**config.mk**
```make
export PLATFORM = asap7
export DESIGN_NAME = ad9866_gain_sequencer
export DESIGN_NICKNAME = d
export VERILOG_FILES = /design/src/rtl/ad9866_gain_sequencer.sv
export SDC_FILE = /design/constraint.sdc
export NUM_CORES = 1
export LEC_CHECK = 0
export BUFFER_PORTS_ARGS = -buffer_cell BUFx2_ASAP7_75t_R
export CAP_MARGIN = 20
export CELL_PAD_IN_SITES_DETAIL_PLACEMENT = 2
export CELL_PAD_IN_SITES_GLOBAL_PLACEMENT = 2
export CORE_UTILIZATION = 40
export CORNER = BC
export CTS_BUF_LIST = BUFx4_ASAP7_75t_R BUFx8_ASAP7_75t_R
export DETAILED_ROUTE_END_ITERATION = 7
export PLACE_DENSITY = 0.81
export SYNTH_ARGS = -nofsm -noshare
export SYNTH_HDL_FRONTEND = slang
export SYNTH_SLANG_ARGS = --single-unit
```
**constraint.sdc**
```tcl
# times in ps, capacitances in fF
create_clock -name clk -period 224 [get_ports clk]
set_input_delay 44.8 -clock clk [delete_from_list [all_inputs] [get_ports clk]]
set_output_delay 44.8 -clock clk [all_outputs]
set_load 1 [all_outputs]
```
**src/rtl/ad9866_gain_sequencer.sv**
```systemverilog
// Gain-change sequencer feeding the AD9866 SPI controller: debounces host RX/TX gain codes and
// issues one request at a time, holding each until the SPI frame it triggers actually starts.
module ad9866_gain_sequencer #(
    parameter int HOLDOFF_CYCLES = 2048,
    parameter int STABLE_CYCLES  = 16,
    parameter int TIMEOUT_CYCLES = 255,
    parameter int GAP_CYCLES     = 4
) (
    input  logic       clk,
    input  logic       reset_n,
    input  logic [5:0] host_rx_gain,
    input  logic [5:0] host_tx_gain,
    input  logic       force_update,
    input  logic       sen_n,
    output logic       ext_rx_rqst,
    output logic [5:0] rx_gain,
    output logic       ext_tx_rqst,
    output logic [5:0] tx_gain,
    output logic       busy,
    output logic       timeout_err
);

    localparam logic [2:0] S_HOLDOFF = 3'd0;
    localparam logic [2:0] S_IDLE    = 3'd1;
    localparam logic [2:0] S_REQ_RX  = 3'd2;
    localparam logic [2:0] S_REQ_TX  = 3'd3;
    localparam logic [2:0] S_XFER    = 3'd4;
    localparam logic [2:0] S_GAP     = 3'd5;

    localparam int CNT_MAX = (HOLDOFF_CYCLES > TIMEOUT_CYCLES)
                           ? ((HOLDOFF_CYCLES > GAP_CYCLES) ? HOLDOFF_CYCLES : GAP_CYCLES)
                           : ((TIMEOUT_CYCLES > GAP_CYCLES) ? TIMEOUT_CYCLES : GAP_CYCLES);
    localparam int CW = $clog2(CNT_MAX + 1);
    localparam int SW = $clog2(STABLE_CYCLES + 1);

    logic [2:0]      state_reg, state_next;
    logic [CW-1:0]   cnt_reg, cnt_next;
    logic            cur_ch_reg, cur_ch_next;   // channel being / last served: 0 = RX, 1 = TX
    logic            seen_high_reg, seen_high_next;
    logic            timeout_set;
    logic            ext_rx_rqst_reg, ext_tx_rqst_reg, busy_reg, timeout_err_reg;
    logic [5:0]      rx_gain_reg, tx_gain_reg;

    logic [1:0][5:0] host_code;
    logic [1:0][5:0] issued_code;
    logic [1:0][5:0] capture_code;
    logic [1:0]      pending;
    logic            hold_exit, force_evt, in_req, accept;

    assign host_code   = {host_tx_gain, host_rx_gain};
    assign issued_code = {tx_gain_reg, rx_gain_reg};

    assign hold_exit = (state_reg == S_HOLDOFF) && (cnt_reg == CW'(HOLDOFF_CYCLES - 1));
    assign force_evt = force_update && (state_reg != S_HOLDOFF);
    assign in_req    = (state_reg == S_REQ_RX) || (state_reg == S_REQ_TX);
    // Only a high-to-low transition observed while requesting counts as our frame starting.
    assign accept    = in_req && !sen_n && seen_high_reg;

    genvar gi;
    generate
        for (gi = 0; gi < 2; gi++) begin : g_chan
            logic [5:0]    shadow_reg;
            logic [SW-1:0] stab_cnt_reg;
            logic [5:0]    capture_reg;
            logic [5:0]    sent_reg;
            logic          pending_reg;
            logic [5:0]    target;
            logic          stable_evt;
            logic          accept_ch;

            // Compare against the queued code while pending so a later change is recaptured.
            assign target     = pending_reg ? capture_reg : sent_reg;
            assign stable_evt = (host_code[gi] == shadow_reg)
                              && (stab_cnt_reg == SW'(STABLE_CYCLES - 1))
                              && (shadow_reg != target);
            assign accept_ch  = accept && (cur_ch_reg == gi[0]);

            always_ff @(posedge clk or negedge reset_n) begin
                if (!reset_n) begin
                    shadow_reg   <= '0;
                    stab_cnt_reg <= '0;
                    capture_reg  <= '0;
                    sent_reg     <= '0;
                    pending_reg  <= 1'b0;
                end else begin
                    if (host_code[gi] != shadow_reg) begin
                        shadow_reg   <= host_code[gi];
                        stab_cnt_reg <= '0;
                    end else if (stab_cnt_reg != SW'(STABLE_CYCLES)) begin
                        stab_cnt_reg <= stab_cnt_reg + 1'b1;
                    end
                    if (stable_evt || hold_exit || force_evt) begin
                        capture_reg <= shadow_reg;
                        pending_reg <= 1'b1;
                    end else if (accept_ch && (capture_reg == issued_code[gi])) begin
                        pending_reg <= 1'b0;
                    end
                    if (accept_ch) begin
                        sent_reg <= issued_code[gi];
                    end
                end
            end

            assign capture_code[gi] = capture_reg;
            assign pending[gi]      = pending_reg;
        end
    endgenerate

    always_comb begin
        state_next     = state_reg;
        cnt_next       = cnt_reg;
        cur_ch_next    = cur_ch_reg;
        seen_high_next = seen_high_reg;
        timeout_set    = 1'b0;
        case (state_reg)
            S_HOLDOFF: begin
                if (hold_exit) begin
                    state_next = S_IDLE;
                    cnt_next   = '0;
                end else begin
                    cnt_next = cnt_reg + 1'b1;
                end
            end
            S_IDLE: begin
                cnt_next       = '0;
                seen_high_next = 1'b0;
                if (pending[0] && (!pending[1] || cur_ch_reg)) begin
                    state_next  = S_REQ_RX;
                    cur_ch_next = 1'b0;
                end else if (pending[1]) begin
                    state_next  = S_REQ_TX;
                    cur_ch_next = 1'b1;
                end
            end
            S_REQ_RX, S_REQ_TX: begin
                seen_high_next = seen_high_reg | sen_n;
                if (accept) begin
                    state_next = S_XFER;
                end else if (cnt_reg == CW'(TIMEOUT_CYCLES - 1)) begin
                    state_next  = S_GAP;
                    cnt_next    = '0;
                    timeout_set = 1'b1;
                end else begin
                    cnt_next = cnt_reg + 1'b1;
                end
            end
            S_XFER: begin
                if (sen_n) begin
                    state_next = S_GAP;
                    cnt_next   = '0;
                end
            end
            S_GAP: begin
                if (cnt_reg == CW'(GAP_CYCLES - 1)) begin
                    state_next = S_IDLE;
                    cnt_next   = '0;
                end else begin
                    cnt_next = cnt_reg + 1'b1;
                end
            end
            default: begin
                state_next = S_HOLDOFF;
                cnt_next   = '0;
            end
        endcase
    end

    always_ff @(posedge clk or negedge reset_n) begin
        if (!reset_n) begin
            state_reg       <= S_HOLDOFF;
            cnt_reg         <= '0;
            cur_ch_reg      <= 1'b1;
            seen_high_reg   <= 1'b0;
            ext_rx_rqst_reg <= 1'b0;
            ext_tx_rqst_reg <= 1'b0;
            rx_gain_reg     <= '0;
            tx_gain_reg     <= '0;
            busy_reg        <= 1'b0;
            timeout_err_reg <= 1'b0;
        end else begin
            state_reg       <= state_next;
            cnt_reg         <= cnt_next;
            cur_ch_reg      <= cur_ch_next;
            seen_high_reg   <= seen_high_next;
            ext_rx_rqst_reg <= (state_next == S_REQ_RX);
            ext_tx_rqst_reg <= (state_next == S_REQ_TX);
            busy_reg        <= (state_next != S_IDLE);
            timeout_err_reg <= timeout_err_reg | timeout_set;
            // Gains are loaded only when a request is raised, so they stay frozen through XFER.
            if ((state_reg == S_IDLE) && (state_next == S_REQ_RX)) begin
                rx_gain_reg <= capture_code[0];
            end
            if ((state_reg == S_IDLE) && (state_next == S_REQ_TX)) begin
                tx_gain_reg <= capture_code[1];
            end
        end
    end

    assign ext_rx_rqst = ext_rx_rqst_reg;
    assign ext_tx_rqst = ext_tx_rqst_reg;
    assign rx_gain     = rx_gain_reg;
    assign tx_gain     = tx_gain_reg;
    assign busy        = busy_reg;
    assign timeout_err = timeout_err_reg;

endmodule

```
**asap7_excerpts/config.mk**
```make
# From asap7/config.mk (excerpt)
# The design's config.mk overrides what is set with ?=.
export DONT_USE_CELLS          = *x1p*_ASAP7* *xp*_ASAP7*
export DONT_USE_CELLS          += SDF* ICG*
export PLACE_DENSITY ?= 0.60
export MIN_ROUTING_LAYER       ?= M2
export MIN_CLK_ROUTING_LAYER   ?= M4
export MAX_ROUTING_LAYER       ?= M7
```
**asap7_excerpts/tech.lef**
```lef
# From asap7/lef/asap7_tech_1x_201209.lef (excerpt)
LAYER M1
  TYPE ROUTING ;
  DIRECTION VERTICAL ;
  PITCH 0.036 ;
  WIDTH 0.018 ;
END M1
LAYER M2
  TYPE ROUTING ;
  DIRECTION HORIZONTAL ;
  WIDTH 0.018 ;
  PITCH 0.045 0.036 ;
END M2
LAYER M3
  TYPE ROUTING ;
  DIRECTION VERTICAL ;
  PITCH 0.036 ;
  WIDTH 0.018 ;
END M3
LAYER M4
  TYPE ROUTING ;
  DIRECTION HORIZONTAL ;
  PITCH 0.048 ;
  WIDTH 0.024 ;
END M4
LAYER M5
  TYPE ROUTING ;
  DIRECTION VERTICAL ;
  PITCH 0.048 ;
  WIDTH 0.024 ;
END M5
LAYER M6
  TYPE ROUTING ;
  DIRECTION HORIZONTAL ;
  PITCH 0.064 ;
  WIDTH 0.032 ;
END M6
LAYER M7
  TYPE ROUTING ;
  DIRECTION VERTICAL ;
  PITCH 0.064 ;
  WIDTH 0.032 ;
  TYPE ROUTING ;
  DIRECTION VERTICAL ;
END M7
# From asap7/lef/asap7sc7p5t_28_R_1x_220121a.lef (excerpt)
SITE asap7sc7p5t
  CLASS CORE ;
  SIZE 0.054 BY 0.270 ;
END asap7sc7p5t
```
**asap7_excerpts/setRC.tcl**
```tcl
# From asap7/setRC.tcl (excerpt)
# Resistance in kohm and capacitance in fF, per um of wire. Final timing uses extracted values instead.
set_layer_rc -layer M2 -resistance 4.62311E-02 -capacitance 1.84542E-01
set_layer_rc -layer M3 -resistance 3.63251E-02 -capacitance 1.53955E-01
set_layer_rc -layer M4 -resistance 2.03083E-02 -capacitance 1.89434E-01
set_layer_rc -layer M5 -resistance 1.93005E-02 -capacitance 1.71593E-01
set_layer_rc -layer M6 -resistance 1.18619E-02 -capacitance 1.76146E-01
set_layer_rc -layer M7 -resistance 1.25311E-02 -capacitance 1.47030E-01
set_wire_rc -signal -resistance 3.23151E-02 -capacitance 1.73323E-01
set_wire_rc -clock -resistance 5.13971E-02 -capacitance 1.44549E-01
```
**asap7_excerpts/cells.lib**
```liberty
/* An excerpt, not the whole library; the values are those that the flow read. It holds, for a
   selection of cell families, the type with the most instances after synthesis of the first run.
   Some cells of the worst setup path after synthesis of the first run are included. Delay tables
   are given for some arcs of that path, cut to the rows and columns near its slews and loads. All
   files have the units and conditions of the first. Other cells, attributes and tables are omitted.
   */
/* asap7/lib/NLDM/asap7sc7p5t_AO_RVT_FF_nldm_211120.lib.gz */
library (asap7sc7p5t_AO_RVT_FF_nldm_211120) {
  delay_model : table_lookup;
  capacitive_load_unit (1,ff);
  leakage_power_unit : "1pW";
  time_unit : "1ps";
  voltage_unit : "1V";
  nom_temperature : 0;
  nom_voltage : 0.77;
  operating_conditions (PVT_0P77V_0C) {
    process : 1;
    temperature : 0;
    voltage : 0.77;
  }
  lu_table_template (delay_template_7x7_x1) {
    variable_1 : input_net_transition;
    variable_2 : total_output_net_capacitance;
  }
  cell (AOI21x1_ASAP7_75t_R) {
    area : 0.11664;
    pin (Y) {
      direction : output;
      function : "(!A1 * !B) + (!A2 * !B)";
      timing () {
        related_pin : "A1";
        timing_sense : negative_unate;
        timing_type : combinational;
        cell_fall (delay_template_7x7_x1) {
          index_1 ("5, 10, 20");
          index_2 ("1.44, 2.88, 5.76");
          values ( \
            "7.81533, 10.717, 16.4825", \
            "9.24866, 12.1756, 17.986", \
            "11.6772, 15.1407, 21.0177" \
          );
        }
      }
    }
    pin (A1) {
      direction : input;
      capacitance : 1.23979;
    }
    pin (A2) {
      direction : input;
      capacitance : 1.08977;
    }
    pin (B) {
      direction : input;
      capacitance : 1.24162;
    }
  }
}
/* asap7/lib/NLDM/asap7sc7p5t_INVBUF_RVT_FF_nldm_220122.lib.gz */
library (asap7sc7p5t_INVBUF_RVT_FF_nldm_211120) {
  lu_table_template (delay_template_7x7_x1) {
    variable_1 : input_net_transition;
    variable_2 : total_output_net_capacitance;
  }
  cell (INVx1_ASAP7_75t_R) {
    area : 0.04374;
    leakage_power () {
      value : 32.6162;
    }
    pin (Y) {
      direction : output;
      function : "!A";
      timing () {
        related_pin : "A";
        timing_sense : negative_unate;
        timing_type : combinational;
        cell_rise (delay_template_7x7_x1) {
          index_1 ("20, 40");
          index_2 ("2.88, 5.76, 11.52");
          values ( \
            "16.0743, 23.6779, 38.7117", \
            "21.4407, 30.6086, 45.8807" \
          );
        }
      }
    }
    pin (A) {
      direction : input;
      capacitance : 0.683716;
    }
  }
}
/* asap7/lib/NLDM/asap7sc7p5t_SIMPLE_RVT_FF_nldm_211120.lib.gz */
library (asap7sc7p5t_SIMPLE_RVT_FF_nldm_250407) {
  lu_table_template (delay_template_7x7) {
    variable_1 : input_net_transition;
    variable_2 : total_output_net_capacitance;
  }
  cell (AND3x1_ASAP7_75t_R) {
    area : 0.08748;
    pin (Y) {
      direction : output;
      function : "(A * B * C)";
      timing () {
        related_pin : "C";
        timing_sense : positive_unate;
        timing_type : combinational;
        cell_rise (delay_template_7x7) {
          index_1 ("5, 10, 20");
          index_2 ("0.72, 1.44");
          values ( \
            "17.1344, 19.7394", \
            "17.804, 20.4043", \
            "19.0026, 21.6116" \
          );
        }
      }
    }
    pin (A) {
      direction : input;
      capacitance : 0.653322;
    }
    pin (B) {
      direction : input;
      capacitance : 0.612447;
    }
    pin (C) {
      direction : input;
      capacitance : 0.645417;
    }
  }
  cell (NAND2x1_ASAP7_75t_R) {
    area : 0.08748;
    pin (Y) {
      direction : output;
      function : "(!A) + (!B)";
      timing () {
        related_pin : "B";
        timing_sense : negative_unate;
        timing_type : combinational;
        cell_rise (delay_template_7x7) {
          index_1 ("5, 10, 20, 40");
          index_2 ("0.72, 1.44");
          values ( \
            "6.22961, 8.31209", \
            "7.80387, 9.91639", \
            "10.0462, 12.84", \
            "13.3297, 16.99" \
          );
        }
      }
    }
    pin (A) {
      direction : input;
      capacitance : 1.07898;
    }
    pin (B) {
      direction : input;
      capacitance : 1.08055;
    }
  }
  cell (OR5x1_ASAP7_75t_R) {
    area : 0.11664;
    pin (Y) {
      direction : output;
      function : "(A) + (B) + (C) + (D) + (E)";
      timing () {
        related_pin : "E";
        timing_sense : positive_unate;
        timing_type : combinational;
        cell_fall (delay_template_7x7) {
          index_1 ("10, 20, 40");
          index_2 ("1.44, 2.88, 5.76");
          values ( \
            "35.5111, 40.6736, 49.1681", \
            "36.968, 42.1233, 50.6051", \
            "39.3605, 44.5211, 53.0345" \
          );
        }
      }
    }
    pin (A) {
      direction : input;
      capacitance : 0.56734;
    }
    pin (B) {
      direction : input;
      capacitance : 0.522478;
    }
    pin (C) {
      direction : input;
      capacitance : 0.520474;
    }
    pin (D) {
      direction : input;
      capacitance : 0.52088;
    }
    pin (E) {
      direction : input;
      capacitance : 0.561649;
    }
  }
  cell (XOR2x2_ASAP7_75t_R) {
    area : 0.16038;
    cell_leakage_power : 157.72;
    leakage_power () {
      value : 157.72;
    }
    pin (Y) {
      direction : output;
      function : "(A * !B) + (!A * B)";
    }
    pin (A) {
      direction : input;
      capacitance : 0.995826;
    }
    pin (B) {
      direction : input;
      capacitance : 1.08174;
    }
  }
}
/* asap7/lib/NLDM/asap7sc7p5t_SEQ_RVT_FF_nldm_220123.lib */
library (asap7sc7p5t_SEQ_RVT_FF_nldm_220123) {
  lu_table_template (delay_template_7x7) {
    variable_1 : input_net_transition;
    variable_2 : total_output_net_capacitance;
  }
  cell (DFFASRHQNx1_ASAP7_75t_R) {
    area : 0.37908;
    leakage_power () {
      value : 190.671;
    }
    pin (QN) {
      direction : output;
      function : "IQN";
      timing () {
        related_pin : "CLK";
        timing_sense : non_unate;
        timing_type : rising_edge;
        cell_fall (delay_template_7x7) {
          index_1 ("5, 10");
          index_2 ("2.88, 5.76, 11.52");
          values ( \
            "46.7566, 56.3899, 71.9257", \
            "48.2945, 57.9249, 73.4601" \
          );
        }
      }
    }
    pin (CLK) {
      direction : input;
      capacitance : 0.503152;
    }
    pin (D) {
      direction : input;
      capacitance : 0.623429;
    }
    pin (RESETN) {
      direction : input;
      capacitance : 0.802909;
    }
    pin (SETN) {
      direction : input;
      capacitance : 1.16446;
    }
    ff (IQN,IQNN) {
      clear : "!SETN";
      clocked_on : "CLK";
      next_state : "!D";
      preset : "!RESETN";
    }
  }
}
```
* The excerpt's cells in the synthesized netlist of the first run *
instances and area
  cell type                      number  total area (um^2)
  DFFASRHQNx1                    81      30.705
  INVx1                          36      1.575
  XOR2x2                         35      5.613
  NAND2x1                        30      2.624
  AND3x1                         22      1.925
  AOI21x1                        19      2.216
  OR5x1                          2       0.233
  types not in the excerpt (28)  185     18.385
  all cells                      410     63.277

* Cell delays on the worst setup path before layout of the first run *
No wires, ideal clock.

launch
  path type = register to register
  clock arrival at the launching flip-flop = 0.0 ps

arc by arc
  cell type    arc      edges       slew at the input (ps)  load (fF)  cell delay (ps)  output arrival (ps)
  DFFASRHQNx1  CLK->QN  rise->fall  0.0                     4.17       49.5             49.5
  INVx1        A->Y     fall->rise  33.0                    3.23       20.6             70.1
  OR3x2        C->Y     rise->rise  26.5                    3.86       21.7             91.8
  AOI21x1      A1->Y    rise->fall  14.5                    4.84       17.5             109.3
  OR5x1        E->Y     fall->fall  26.8                    3.47       44.7             154.0
  OR3x1        C->Y     fall->fall  25.7                    1.68       26.4             180.3
  NAND2x1      B->Y     fall->rise  13.8                    0.65       8.4              188.7
  AND3x1       C->Y     rise->rise  13.2                    0.62       17.8             206.6

end of the path
  arrival time = 206.6 ps
  data required time = 209.2 ps
  setup slack = 2.6 ps

==> results of run 1 <==
[cells in the mapped netlist, drive strengths merged]
cell	number	area, um2
DFFASRHQN	81	30.7
INV	39	1.76
XOR2	36	5.79
OA21	34	3.47
NAND2	30	2.62
AO21	25	2.25
BUF	24	2.06
AND2	22	2.04
AND3	22	1.92
AOI21	19	2.22
OR3	14	1.27
NOR2	11	1.14
OR2	11	0.962
OR4	9	0.919
AND4	7	0.714
XNOR2	6	0.962
OA211	5	0.583
AND5	3	0.350
NOR3	3	0.481
OAI21	3	0.350
OR5	2	0.233
AO32	1	0.117
AOI211	1	0.175
OAI22	1	0.146
TIEHI	1	0.0437
[path summary, 6_finish.rpt]
path                                        from                  endpoint  slack (ps)
max                        g_chan[0].pending_reg  g_chan[0].capture_reg[3]          -3
min in group asynchronous                reset_n                cnt_reg[3]          10
max reg2reg                g_chan[0].pending_reg  g_chan[0].capture_reg[3]          -3
max in group asynchronous                reset_n   g_chan[1].shadow_reg[1]         149
min reg2reg                           tx_gain[1]                tx_gain[1]          45
min                              host_rx_gain[2]   g_chan[0].shadow_reg[2]           8
[final cells by class]
cell class / instances / area, um2
clock buffer: 11 / 1.12
clock inverter: 4 / 0.248
fill: 1011 / 79.7
inverter: 39 / 1.76
multi-input combinational: 266 / 29.0
sequential: 81 / 30.7
tap: 92 / 2.68
tie: 81 / 3.54
timing repair buffer: 82 / 6.78
[cells in the final DEF (no fill, tap or decap), drive strengths merged]
cell	instances
AND2	22
AND3	22
AND4	7
AND5	3
AO21	25
AO32	1
AOI21	19
AOI211	1
BUF	93
DFFASRHQN	81
INV	43
NAND2	30
NOR2	12
NOR3	3
OA21	34
OA211	5
OAI21	3
OAI22	1
OR2	11
OR3	14
OR4	9
OR5	2
TIEHI	81
XNOR2	6
XOR2	36
[layer usage]
layer / track usage, % / vias to the layer above / wire [um]
M1: - / 1570 / -
M2: 18.3 / 2444 / 560
M3: 16.0 / 118 / 651
M4: 1.61 / 27 / 51
M5: 2.44 / 0 / 29
M6: 0 / 0 / 0
M7: 0 / - / 0
[cell families (layout without fill, tap and decap cells)]
kind of cell | after synthesis | count (layout)
xor+xnor | 42 | 42
other cells | 1 | 81
compound gates | 89 | 89
flops | 81 | 81
buf+inv | 63 | 136
simple gates | 134 | 135
[power breakdown]
part / internal [mW] / total (mW) / switching (mW)
logic: 0.626 / 1.13 / 0.506
clock network: 0.124 / 0.308 / 0.184
registers: 0.697 / 0.835 / 0.137
[timing repair]
action | 4_1_cts | 5_1_grt
endpoints found under the hold margin | 12 | 0
gates cloned | 0 | 1
resized for setup | 1 | 3
setup endpoints to repair | 20 | 25
hold buffers | 12 | 0
setup buffers | 2 | 1
pin swaps | 16 | 3
[worst reg2reg max path: cells and delay by family (launching register included)]
family,cells,stage delay [ps]
compound gates,4,88
flops,1,60
simple gates,1,27
xor+xnor,1,20
buf+inv,1,20
==> impl.org, run 1 <==
** Worst setup path
- Slowest cell delay on critical path :: 60 ps
- WP data arrival :: 261 ps
- In this design, the largest share of critical-path delay is due to compound AO/OA/AOI/OAI gates.
- Along the worst path, the maximum fanout reaches 8.
- The worst setup path is captured at a register.
- The signal on the critical path passes through INVx2 > AO21x1 > XOR2x2 > OR4x1 > OA211x2 > OA21x2 > AOI21x1.
- The worst setup path is launched from a register.
- R2R depth :: 7
- Cell count along the critical path :: 7
- Setup Crit Path Kind :: register to register
- For the worst setup path, the data required time is around 260 ps.
- Together, buffers and inverters on the worst path number 1.
- For this design, the slowest cell found on the critical path is DFFASRHQNx1_ASAP7_75t_R.

** Cells and area
- The final layout contains 576 nets.
- Number of standard cells in the layout, taps in and fillers out :: 656
- Syn-to-layout area delta :: 19.9%
- The finished cells cover 75.9 um2.
- Fraction of final layout cells sized beyond drive strength 1 :: 39.9%
- Core Util, Final :: around 49%
- The repair_antennas step left the layout with diodes totalling 0.

** Global route
- Maximum number of pins on one net before global-route repair :: 32
- The via count of the first global-routing pass is around 4300.
- The first global-routing pass estimated 2.12 mm of wire.
- The total overflow left after global routing is 0.
- Across every metal layer, demand over resource in global routing totals about 7.8%.

** Logic synthesis
- Synthesis instantiated 35 different standard cells from the library.
- Share of synthesized area occupied by flip-flops and latches :: 48.5%
- Summing the areas of all and, or, nand and nor instances in the mapped netlist gives 20.0% of the synthesized area.
- Summing the areas of all compound-gate instances in the mapped netlist gives 14.7% of the synthesized area.
- The synthesized netlist devotes 10.7% of its cell area to XOR and XNOR gates.
- Count of warnings emitted by yosys :: 1
- Mean cell area of the mapped netlist :: 0.154 um2
- Combinational family with the most area after synthesis :: simple AND/OR/NAND/NOR gates
- #FFs+latches synth :: 81
- Gate count after technology mapping :: 410
- Share of synthesized cell area in full adder, half adder and majority cells :: 0%
- Summing every instance area after synthesis gives 63.3 um2.

** Timing
- Largest clock skew in the final design :: between 3 and 4 ps
- Fin crit period :: between 200 and 250 ps
- Actual slew at the worst max-slew pin :: between 100 and 150 ps
- In the post-route analysis, the smallest setup slack over all paths is -3.13 ps.
- For this run, the top clock speed supported by timing is 4400 MHz.
- Final worst path period share :: 101%
- Worst Hold Slack :: about 8.4 ps
- Final slew viol count :: 0
- Max_slew headroom :: between 60 and 70%
- Setup repair after global routing could not meet its margin everywhere.
- For the final routed database, the setup TNS stands at -15.6 ps.
- Final hold violations :: 0
- Setup violations remaining at the end of the flow were counted as 9.

** Clocking
- Clock tree synthesis selected as its root buffer the cell BUFx4_ASAP7_75t_R.
- Clock tree synthesis inserted a total of 9 buffers.
- Clock-pin slew was measured on the worst setup and hold paths at 18 ps.
- H-tree depth :: 3
- The clock reaches the later pin of the worst-skew pair after around 48 ps.
- TritonCTS built the clock tree.
- Maximum root-to-sink buffer count :: 2
- Clock sink count :: between 80 and 90

** Run
- Across the run, the number of max-cap violations was 0.

** Placement
- Prior to clock tree synthesis, the placed netlist has a worst setup slack of -3.02 ps.
- Counting tap cells, the placed design contains a total of roughly 630 instances.
- The placed instances occupy a cell area of 72.9 um2.
- Buffers added on ports :: 31
- The HPWL after detailed placement is 966 um.
- RePlAce Congestion :: ~0.53

** Floorplanning
- Rows :: 46
- 32 I/O pins were placed.
- For this configuration, the core starts out at a cell density of 40.7%.
- Die Ht :: about 15 um
- The die is ~15 um wide.
- After floorplanning, the core was sized to cover 156 um2.
- The die covers 212 um2.

** Min path
- WHS Path Cells :: 2
- The tightest min-delay check is of the input port to register type.

** Routing
- The pre-antenna-repair detailed-routing pass consisted of 3 iterations.
- After detailed routing, the number of vias per cell comes to around 6.3.
- For this block, the via count after detailed routing is around 4200.
- Average wire length per cell after detail routing :: about 2 um
- The first routing iteration left 56 violations.
- In the routed design, unresolved DRC markers number 0.
- Wire length reported by the detailed router :: between 1 and 1.5 mm
- The detail route stage leaves a number of antenna-violating nets equal to 0.

** Pwr
- In this run the power density over the cells is 30000 nW/um2.
- Highest ir drop seen on vdd :: 5.85 mV
- Total leakage power :: 41.0 nW
- The design draws 2.27 mW.

** Run status
- Violations in the final reports :: setup timing
- The flow ran to the end, but the final reports show violations.
Note: power is estimated with default switching activity, not from simulation.
==> run 2, diff against run 1 <==
CTS_BUF_LIST = BUFx8_ASAP7_75t_R   (was BUFx4_ASAP7_75t_R BUFx8_ASAP7_75t_R)
==> run 2 against run 1 <==
Compared with the run above: the run now ends clean; via count is 0.99% lower; final cell count shrank 1.5%; critical endpoint is now g_chan[1].capture_reg[5]; total power rose by 3.3%; highest routed layer unchanged; setup slack better by 3.2 ps; clock power increased by 25%; die area stayed put; final area down 0.19%; utilization fell by 0.094 points.
==> impl.org, run 2 (synthesis results as in run 1) <==
** Clocking
- The clock buffer count from CTS came to 9 (unchanged).
- TritonCTS built the clock tree.
- Clock sink count :: 81 (unchanged)
- Post-cts hold buffer count :: 0 (-12)
- The clock slew seen by the registers of the worst setup and hold paths came to 13 ps (-5 ps).
- The maximum level of the CTS H-tree came to 3 (unchanged).
- CTS root buf :: BUFx8_ASAP7_75t_R
- The maximum clock insertion buffer count is 2 (unchanged).
- The insertion delay to the later sink of the worst-skew pair was 41 ps (-7 ps).

** Run
- The max-capacitance violation count is 0 (unchanged).

** Floorplanning
- The starting utilization of the core area was 40.7% (unchanged).
- The number of top-level pins is 32 (unchanged).
- The placeable core area came to 156 um2 (unchanged).
- Die Ht :: 14.6 um (unchanged)
- The floorplan die width came to 14.6 um (unchanged).
- The number of placement rows is 46 (unchanged).
- The area enclosed by the die boundary came to 212 um2 (unchanged).

** Placement
- The final RePlAce weighted congestion was 0.532 (unchanged).
- Placed instance area :: 72.9 um2 (unchanged)
- The number of I/O port buffers is 31 (unchanged).
- HPWL after DPL :: 966 um (unchanged)

** Routing
- Vias per inst :: 6.37 (+0.55%)
- Pre-Repair DR Iteration Count :: 3 (unchanged)
- Routed Antenna Nets :: 0 (unchanged)
- Routed length on M4 :: 58 um (+14%)
- Highest signal layer in the routed design :: M5
- The number of DRC markers after the initial detailed-route iteration was 51 (-8.9%).
- The count of unresolved DRC violations after routing was 0 (unchanged).
- The final wirelength was 1.29 mm (-0.62%).
- DR vias :: 4118 (-0.99%)
- The detailed-routed wire length on M3 is 641 um (-1.5%).
- The routed wire length per instance is 1.99 um (+0.92%).
- Post-route M2 wirelength :: 551 um (-1.6%)

** Worst setup path
- The worst setup path is captured at a register.
- Maximum fanout count along the critical path :: 8 (unchanged)
- Worst-path cell with the longest stage delay :: DFFASRHQNx1_ASAP7_75t_R
- The startpoint identified for the worst register-to-register timing path is g_chan[1].pending_reg.
- The peak per-stage delay on the critical path was 57 ps (-3 ps).
- The worst setup path is launched from a register.
- The cell family contributing the most delay on the critical path is compound AO/OA/AOI/OAI gates.
- Buffer and inverter count on the worst path :: 0 (-1)
- Traced cell by cell, the critical path runs through AND2x2 > AO21x1 > XOR2x2 > OR4x1 > OA211x2 > OA21x2 > AOI21x1.
- Worst setup slack for register-to-register paths :: 0.03 ps (+3 ps)
- R2R depth :: 7 (unchanged)
- The data required time of the critical path was 250 ps (-8 ps).
- The endpoint arrival time on the critical path was 250 ps (-11 ps).
- In this run the critical register-to-register path is captured at g_chan[1].capture_reg[5].
- Setup Crit Path Kind :: register to register

** Global route
- The global routing usage summed across all routing layers came to 7.71% (-0.13 points).
- The overall overflow remaining after global route came to 0 (unchanged).
- First-pass GRT wire length :: 2.08 mm (-1.5%)
- Maximum number of pins on one net before global-route repair :: 32 (unchanged)
- Via count of the first global-routing pass :: 4232 (-1.2%)

** Pwr
- Highest ir drop seen on vdd :: 5.92 mV (+1.2%)
- The leakage power is 41.3 nW (+0.82%).
- Power density over the cells :: 31000 nW/um2 (+3.5%)

** Timing
- The number of hold violations in the final report was 0 (unchanged).
- The final critical-path required period is 224 ps (-3.16 ps).
- Max Fclk :: 4460 MHz (+1.4%)
- The slew of the pin with the lowest slew margin is 104 ps (-3.65 ps).
- Max_slew headroom :: 67.4% (+1.1 points)
- The clock tree skew after final layout is 2.72 ps (-0.320 ps).
- Setup repair after global routing could not meet its margin everywhere.
- Final slew viol count :: 0 (unchanged)
- Final setup violation count :: 0 (-9)
- The ratio of final minimum period to clock period was 100% (-1.4 points).

** Cells and area
- The top cell types in the final layout, fill and taps aside, are DFFASRHQNx1_ASAP7_75t_R, TIEHIx1_ASAP7_75t_R, INVx1_ASAP7_75t_R.
- Total Nets Final :: 566 (-1.7%)
- The final core utilization is 48.7% (-0.094 points).
- Fraction of final layout cells sized beyond drive strength 1 :: 38.4% (-1.4 points)
- Antenna diode count :: 0 (unchanged)
- The post-route cell area is 75.7 um2 (-0.19%).
- Area used by sequential logic in the layout :: 30.7 um2 (unchanged)
- Syn-to-layout area delta :: 19.7%
- Multi-input gate area in the final layout :: 29.0 um2 (unchanged)
- Number of filler instances in the final layout :: 995 (-1.6%)

** Run status
- Outcome :: completed

** Min path
- The worst hold path begins at host_rx_gain[1].
- Hold/Removal Path Class :: input port to register
- WHS Path Cells :: 1 (-1)
- Hold Path Sink :: g_chan[0].shadow_reg[1]
run 2: cell types whose count changed in the layout (fill, tap and decap cells not counted):
cell               before  now
BUFx2_ASAP7_75t_R      43   31
BUFx4_ASAP7_75t_R      11    0
BUFx8_ASAP7_75t_R       0    9
BUFx3_ASAP7_75t_R      35   37
INVx1_ASAP7_75t_R      36   38
INVx2_ASAP7_75t_R       5    4
INVx3_ASAP7_75t_R       2    3
run 2: through the flow:
stage                     setup TNS [ps]  power [mW]  setup slack, ps  hold WS [ps]  cells
final                                  0        2.35           0.0345          3.96    646
after global routing               -19.5        2.44            -4.33          1.78    646
after CTS                              0        2.34            0.211          2.58    643
after detailed placement           -23.9        1.96            -3.02          45.0    625
after global placement                 0        1.94             2.17          44.6    625
after floorplan                        0        1.71             2.61          19.0    490
run 2: area by class of cell:
type | instances | area share, %
sequential | 81 | 40.5
multi-input combinational | 266 | 38.3
clock buffer | 9 | 2.08
timing repair buffer | 72 | 8.03
inverter | 39 | 2.35
tie | 81 | 4.68
clock inverter | 6 | 0.443
tap | 92 | 3.54
run 2: worst max-delay path by stage:
stage | from | end | slack [ps] | cells past startpoint
after global placement | g_chan[1].pending_reg | g_chan[1].capture_reg[0] | 2 | 7
after detailed placement | g_chan[0].pending_reg | g_chan[0].capture_reg[0] | -3 | 7
after global routing | g_chan[1].pending_reg | g_chan[1].capture_reg[3] | -4 | 7
after floorplan | state_reg[1] | cnt_reg[9] | 3 | 7
final | g_chan[1].pending_reg | g_chan[1].capture_reg[5] | 0.03 | 7
after CTS | g_chan[1].pending_reg | g_chan[1].capture_reg[0] | 0.2 | 7
run 2: per-layer routing:
layer  up-vias  track usage [%]
M4          26             1.74
M3         123             15.3
M2        2419             18.1
M6           0                0
M5           0             2.59
M7           -                0
M1        1550                -
run 2: timing repair:
action / 4_1_cts / 5_1_grt
setup endpoints to repair: 19 / 28
setup buffers: 3 / 2
cloned: 0 / 1
pin swaps: 2 / 8
gates resized for setup: 1 / 4
run 2: power breakdown:
group / total (mW) / leakage, nW / internal (mW) / switching [mW]
Clock: 0.384 / 1.55 / 0.190 / 0.194
Sequential: 0.837 / 9.36 / 0.700 / 0.137
Combinational: 1.13 / 30.4 / 0.624 / 0.504
Total: 2.35 / 41.3 / 1.51 / 0.835
==> run 3, diff against run 2 <==
ABC_AREA = 1   (was not set)
CORE_UTILIZATION = 39   (was 40)
==> run 3 against run 2 <==
Compared with the run above: register-to-register slack improved by 6 ps; critical endpoint is now g_chan[0].capture_reg[1]; critical path type unchanged; largest cell class is now multi-input combinational cells; total power down 61%; die area is 22% higher; non-clock buffer count is 20 lower; largest power group is now clock.
==> impl.org, run 3 <==
** Run status
- The flow ran to the end, and the final reports show no timing, DRC or antenna violations.

** Cells and area
- Commonest cells after routing, fill and taps aside :: NAND2x1_ASAP7_75t_R, DFFASRHQNx1_ASAP7_75t_R, TIEHIx1_ASAP7_75t_R
- The fraction of layout cells with a size suffix above 1 is 21.5% (-17 points).
- The final layout net count is 701 (+24%).
- Antenna diode count :: 0 (unchanged)
- Syn-to-layout area delta :: 13.4%
- Most common cell after layout, fill and taps aside :: NAND2x1_ASAP7_75t_R
- The post-route cell area came to 88.1 um2 (+16%).
- The number of non-filler instances in the completed layout came to 790 (+22%).

** Logic synthesis
- Area share of the leading cell type in the synthesized netlist :: 39.5% (-9.0 points)
- #FFs+latches synth :: 81 (unchanged)
- The netlist area before placement was 77.7 um2 (+23%).
- Count of warnings emitted by yosys :: 1 (unchanged)
- Leading area contributor after synthesis :: DFFASRHQNx1_ASAP7_75t_R
- For this run, the leading register cell type out of synthesis is DFFASRHQNx1_ASAP7_75t_R.
- The number of different library cells in the post-synthesis netlist is 32 (-8.6%).
- Sorting the synthesized cells by how often they occur yields NAND2x1_ASAP7_75t_R, DFFASRHQNx1_ASAP7_75t_R, INVx1_ASAP7_75t_R.
- Gate count after technology mapping :: 565 (+38%)
- The synthesized area divided by synthesized cell count was 0.137 um2 (-11%).
- Count leader, synth :: NAND2x1_ASAP7_75t_R
- Share of synthesized area occupied by flip-flops and latches :: 39.5% (-9.0 points)
- The share of async-settable or async-resettable flops after synthesis came to 100% (unchanged).
- Sorting the synthesized cells by area gives the leading types as DFFASRHQNx1_ASAP7_75t_R, NAND2x1_ASAP7_75t_R, NOR2x1_ASAP7_75t_R.

** Clocking
- The total of hold buffers inserted after clock tree synthesis came to 0 (unchanged).
- H-tree depth :: 3 (unchanged)
- The maximum clock insertion buffer count was 2 (unchanged).
- The post-cts sizing count is 0 (-1).
- The insertion delay to the later sink of the worst-skew pair came to 42 ps (about the same).
- The clock slew seen by the registers of the worst setup and hold paths came to 13 ps (about the same).
- The cell sitting at the root of the clock tree is a BUFx8_ASAP7_75t_R.
- TritonCTS clock tree :: built
- Clock sink count :: 81 (unchanged)
- Inserted Clock Buffers :: 9 (unchanged)

** Placement
- The instance count after placement with tap cells included was 772 (+24%).
- The final RePlAce weighted congestion came to 0.553 (+4.0%).
- Buffers added on ports :: 31 (unchanged)
- The placement-stage cell area is 85.7 um2 (+18%).
- HPWL after DPL :: 1.25 mm (+29%)

** Worst setup path
- STA classifies the critical path startpoint as a register.
- The worst reg-to-reg path cell count came to 11 (+4).
- The data required time of the critical path was 251 ps (about the same).
- The maximum fanout along the worst path is 15 (+7).
- The setup path with the least slack is of type register to register.
- CP Capture Type :: register
- The endpoint arrival time on the critical path came to 245 ps (-5 ps).

** Timing
- Final setup violation count :: 0 (unchanged)
- The slew of the pin with the lowest slew margin came to 103 ps (-1.75 ps).
- The worst slew margin relative to its limit was 67.9% (+0.55 points).
- The clock tree skew after final layout is 2.91 ps (+0.184 ps).
- The number of hold violations in the final report was 0 (unchanged).
- Final worst path period share :: 97.2% (-2.8 points)
- Final slew viol count :: 0 (unchanged)
- The final critical-path required period is 218 ps (-6.22 ps).
- The timing-limited maximum frequency came to 4590 MHz (+2.9%).
- Setup repair after global routing could not meet its margin everywhere.
- The setup TNS was 0 ps (unchanged).

** Floorplanning
- Core box area :: 193 um2 (+24%)
- Starting Density :: 40.2% (-0.50 points)
- The area enclosed by the die boundary was 260 um2 (+22%).
- Die X-Extent :: 16.1 um (+11%)
- Rows :: 51 (+11%)
- The number of top-level pins is 32 (unchanged).
- The die span in y came to 16.1 um (+11%).

** Routing
- Pre-Repair DR Iteration Count :: 4 (+1)
- The wire length on M4 was 46 um (-21%).
- The final wirelength was 1.54 mm (+20%).
- The post-detailed-route count of antenna-violating nets came to 0 (unchanged).
- The number of DRC markers after the initial detailed-route iteration is 60 (+18%).
- DRC violation count after routing :: 0 (unchanged)
- The via count of the routed design is 4883 (+19%).
- The routed via count divided by cell count is 6.18 (-3.0%).
- The routed wire length per instance is 1.95 um (-2.0%).
- Post-route M2 wirelength :: 617 um (+12%)
- Detailed-routed wire length on M3 :: 846 um (+32%)

** Global route
- The via count of the first global-routing pass is 5077 (+20%).
- The pin count of the biggest net entering global routing came to 30 (-6.3%).
- Remaining Overflow, GRT :: 0 (unchanged)
- The global routing usage summed across all routing layers was 7.44% (-0.27 points).
- The first-pass GRT wire length came to 2.51 mm (+21%).

** Min path
- The number of cells traversed by the worst hold path is 1 (unchanged).
- The worst hold path belongs to the class input port to register.

** Run
- Number of maximum-capacitance constraint violations :: 0 (unchanged)

** Pwr
- The peak supply drop came to 3.44 mV (-42%).
- The leakage power is 47.3 nW (+14%).
- The areal power density over the cells was 10400 nW/um2 (-66%).
[run 3: worst max-delay path: stages (launching register included)]
cell,delay [ps]
DFFASRHQNx1_ASAP7_75t_R,46
BUFx6f_ASAP7_75t_R,23
BUFx3_ASAP7_75t_R,23
NAND2x2_ASAP7_75t_R,11
INVx1_ASAP7_75t_R,8
OAI21x1_ASAP7_75t_R,10
NAND2x1_ASAP7_75t_R,8
NAND2x1_ASAP7_75t_R,9
NOR2x1_ASAP7_75t_R,10
AOI21x1_ASAP7_75t_R,26
OAI21x1_ASAP7_75t_R,12
NAND2x1_ASAP7_75t_R,11
[run 3: kinds of logic after synthesis]
family | synth area share [%]
AOI/OAI and AO/OA | 15.5
xor gates and xnor gates | 6.03
buffers and inverters | 8.19
DFF | 39.5
other | 0.0563
and+or+nand+nor | 30.7
[run 3: area by class of cell]
cell class	instances	area, um2
well taps	102	2.97
clock buffers	9	1.57
fillers	1252	105
multi-input cells	375	40.5
tie cells	81	3.54
clock inverters	5	0.306
repair buffers	52	4.45
inverters	85	3.98
flip-flops and latches	81	30.7
[run 3: path summary, 6_finish.rpt]
kind / startpoint / endpoint / slack (ps)
worst max-delay path: g_chan[0].pending_reg / g_chan[0].capture_reg[1] / 6
worst min-delay path: host_rx_gain[3] / g_chan[0].shadow_reg[3] / 3
worst max register to register: g_chan[0].pending_reg / g_chan[0].capture_reg[1] / 6
worst min register to register: timeout_err / timeout_err / 38
max in group asynchronous: reset_n / g_chan[0].capture_reg[0] / 141
min in group asynchronous: reset_n / g_chan[1].stab_cnt_reg[1] / 20
[run 3: timing repair]
action                                  in CTS  in global routing
endpoints found under the setup margin       0                 10
setup buffers                                0                  4
hold endpoints to repair                     0                  0
[run 3: per-layer routing]
| layer | up-vias | track usage (%) | part of all wire, % |
|---|---|---|---|
| M4 | 26 | 1.30 | 3.0 |
| M2 | 2846 | 16.1 | 40 |
| M7 | - | 0 | 0 |
| M6 | 0 | 0 | 0 |
| M5 | 0 | 2.01 | 2.0 |
| M3 | 88 | 16.5 | 55 |
| M1 | 1923 | - | - |
[run 3: report_power, final]
group / switching, mW / leakage (nW) / internal [mW]
clock network: 0.194 / 1.55 / 0.190
registers: 0.0124 / 8.86 / 0.368
logic: 0.0966 / 36.9 / 0.0583
[run 3: through the flow]
stage	setup slack, ps	utilization [%]	power [mW]	hold WS, ps
floorplan	24.4	-	0.513	19.0
CTS	2.91	45.3	0.926	2.20
global route	-0.649	45.6	0.951	1.60
global placement	12.6	44.3	0.539	37.4
detailed placement	5.25	44.3	0.542	38.2
finish	6.26	45.6	0.919	3.33
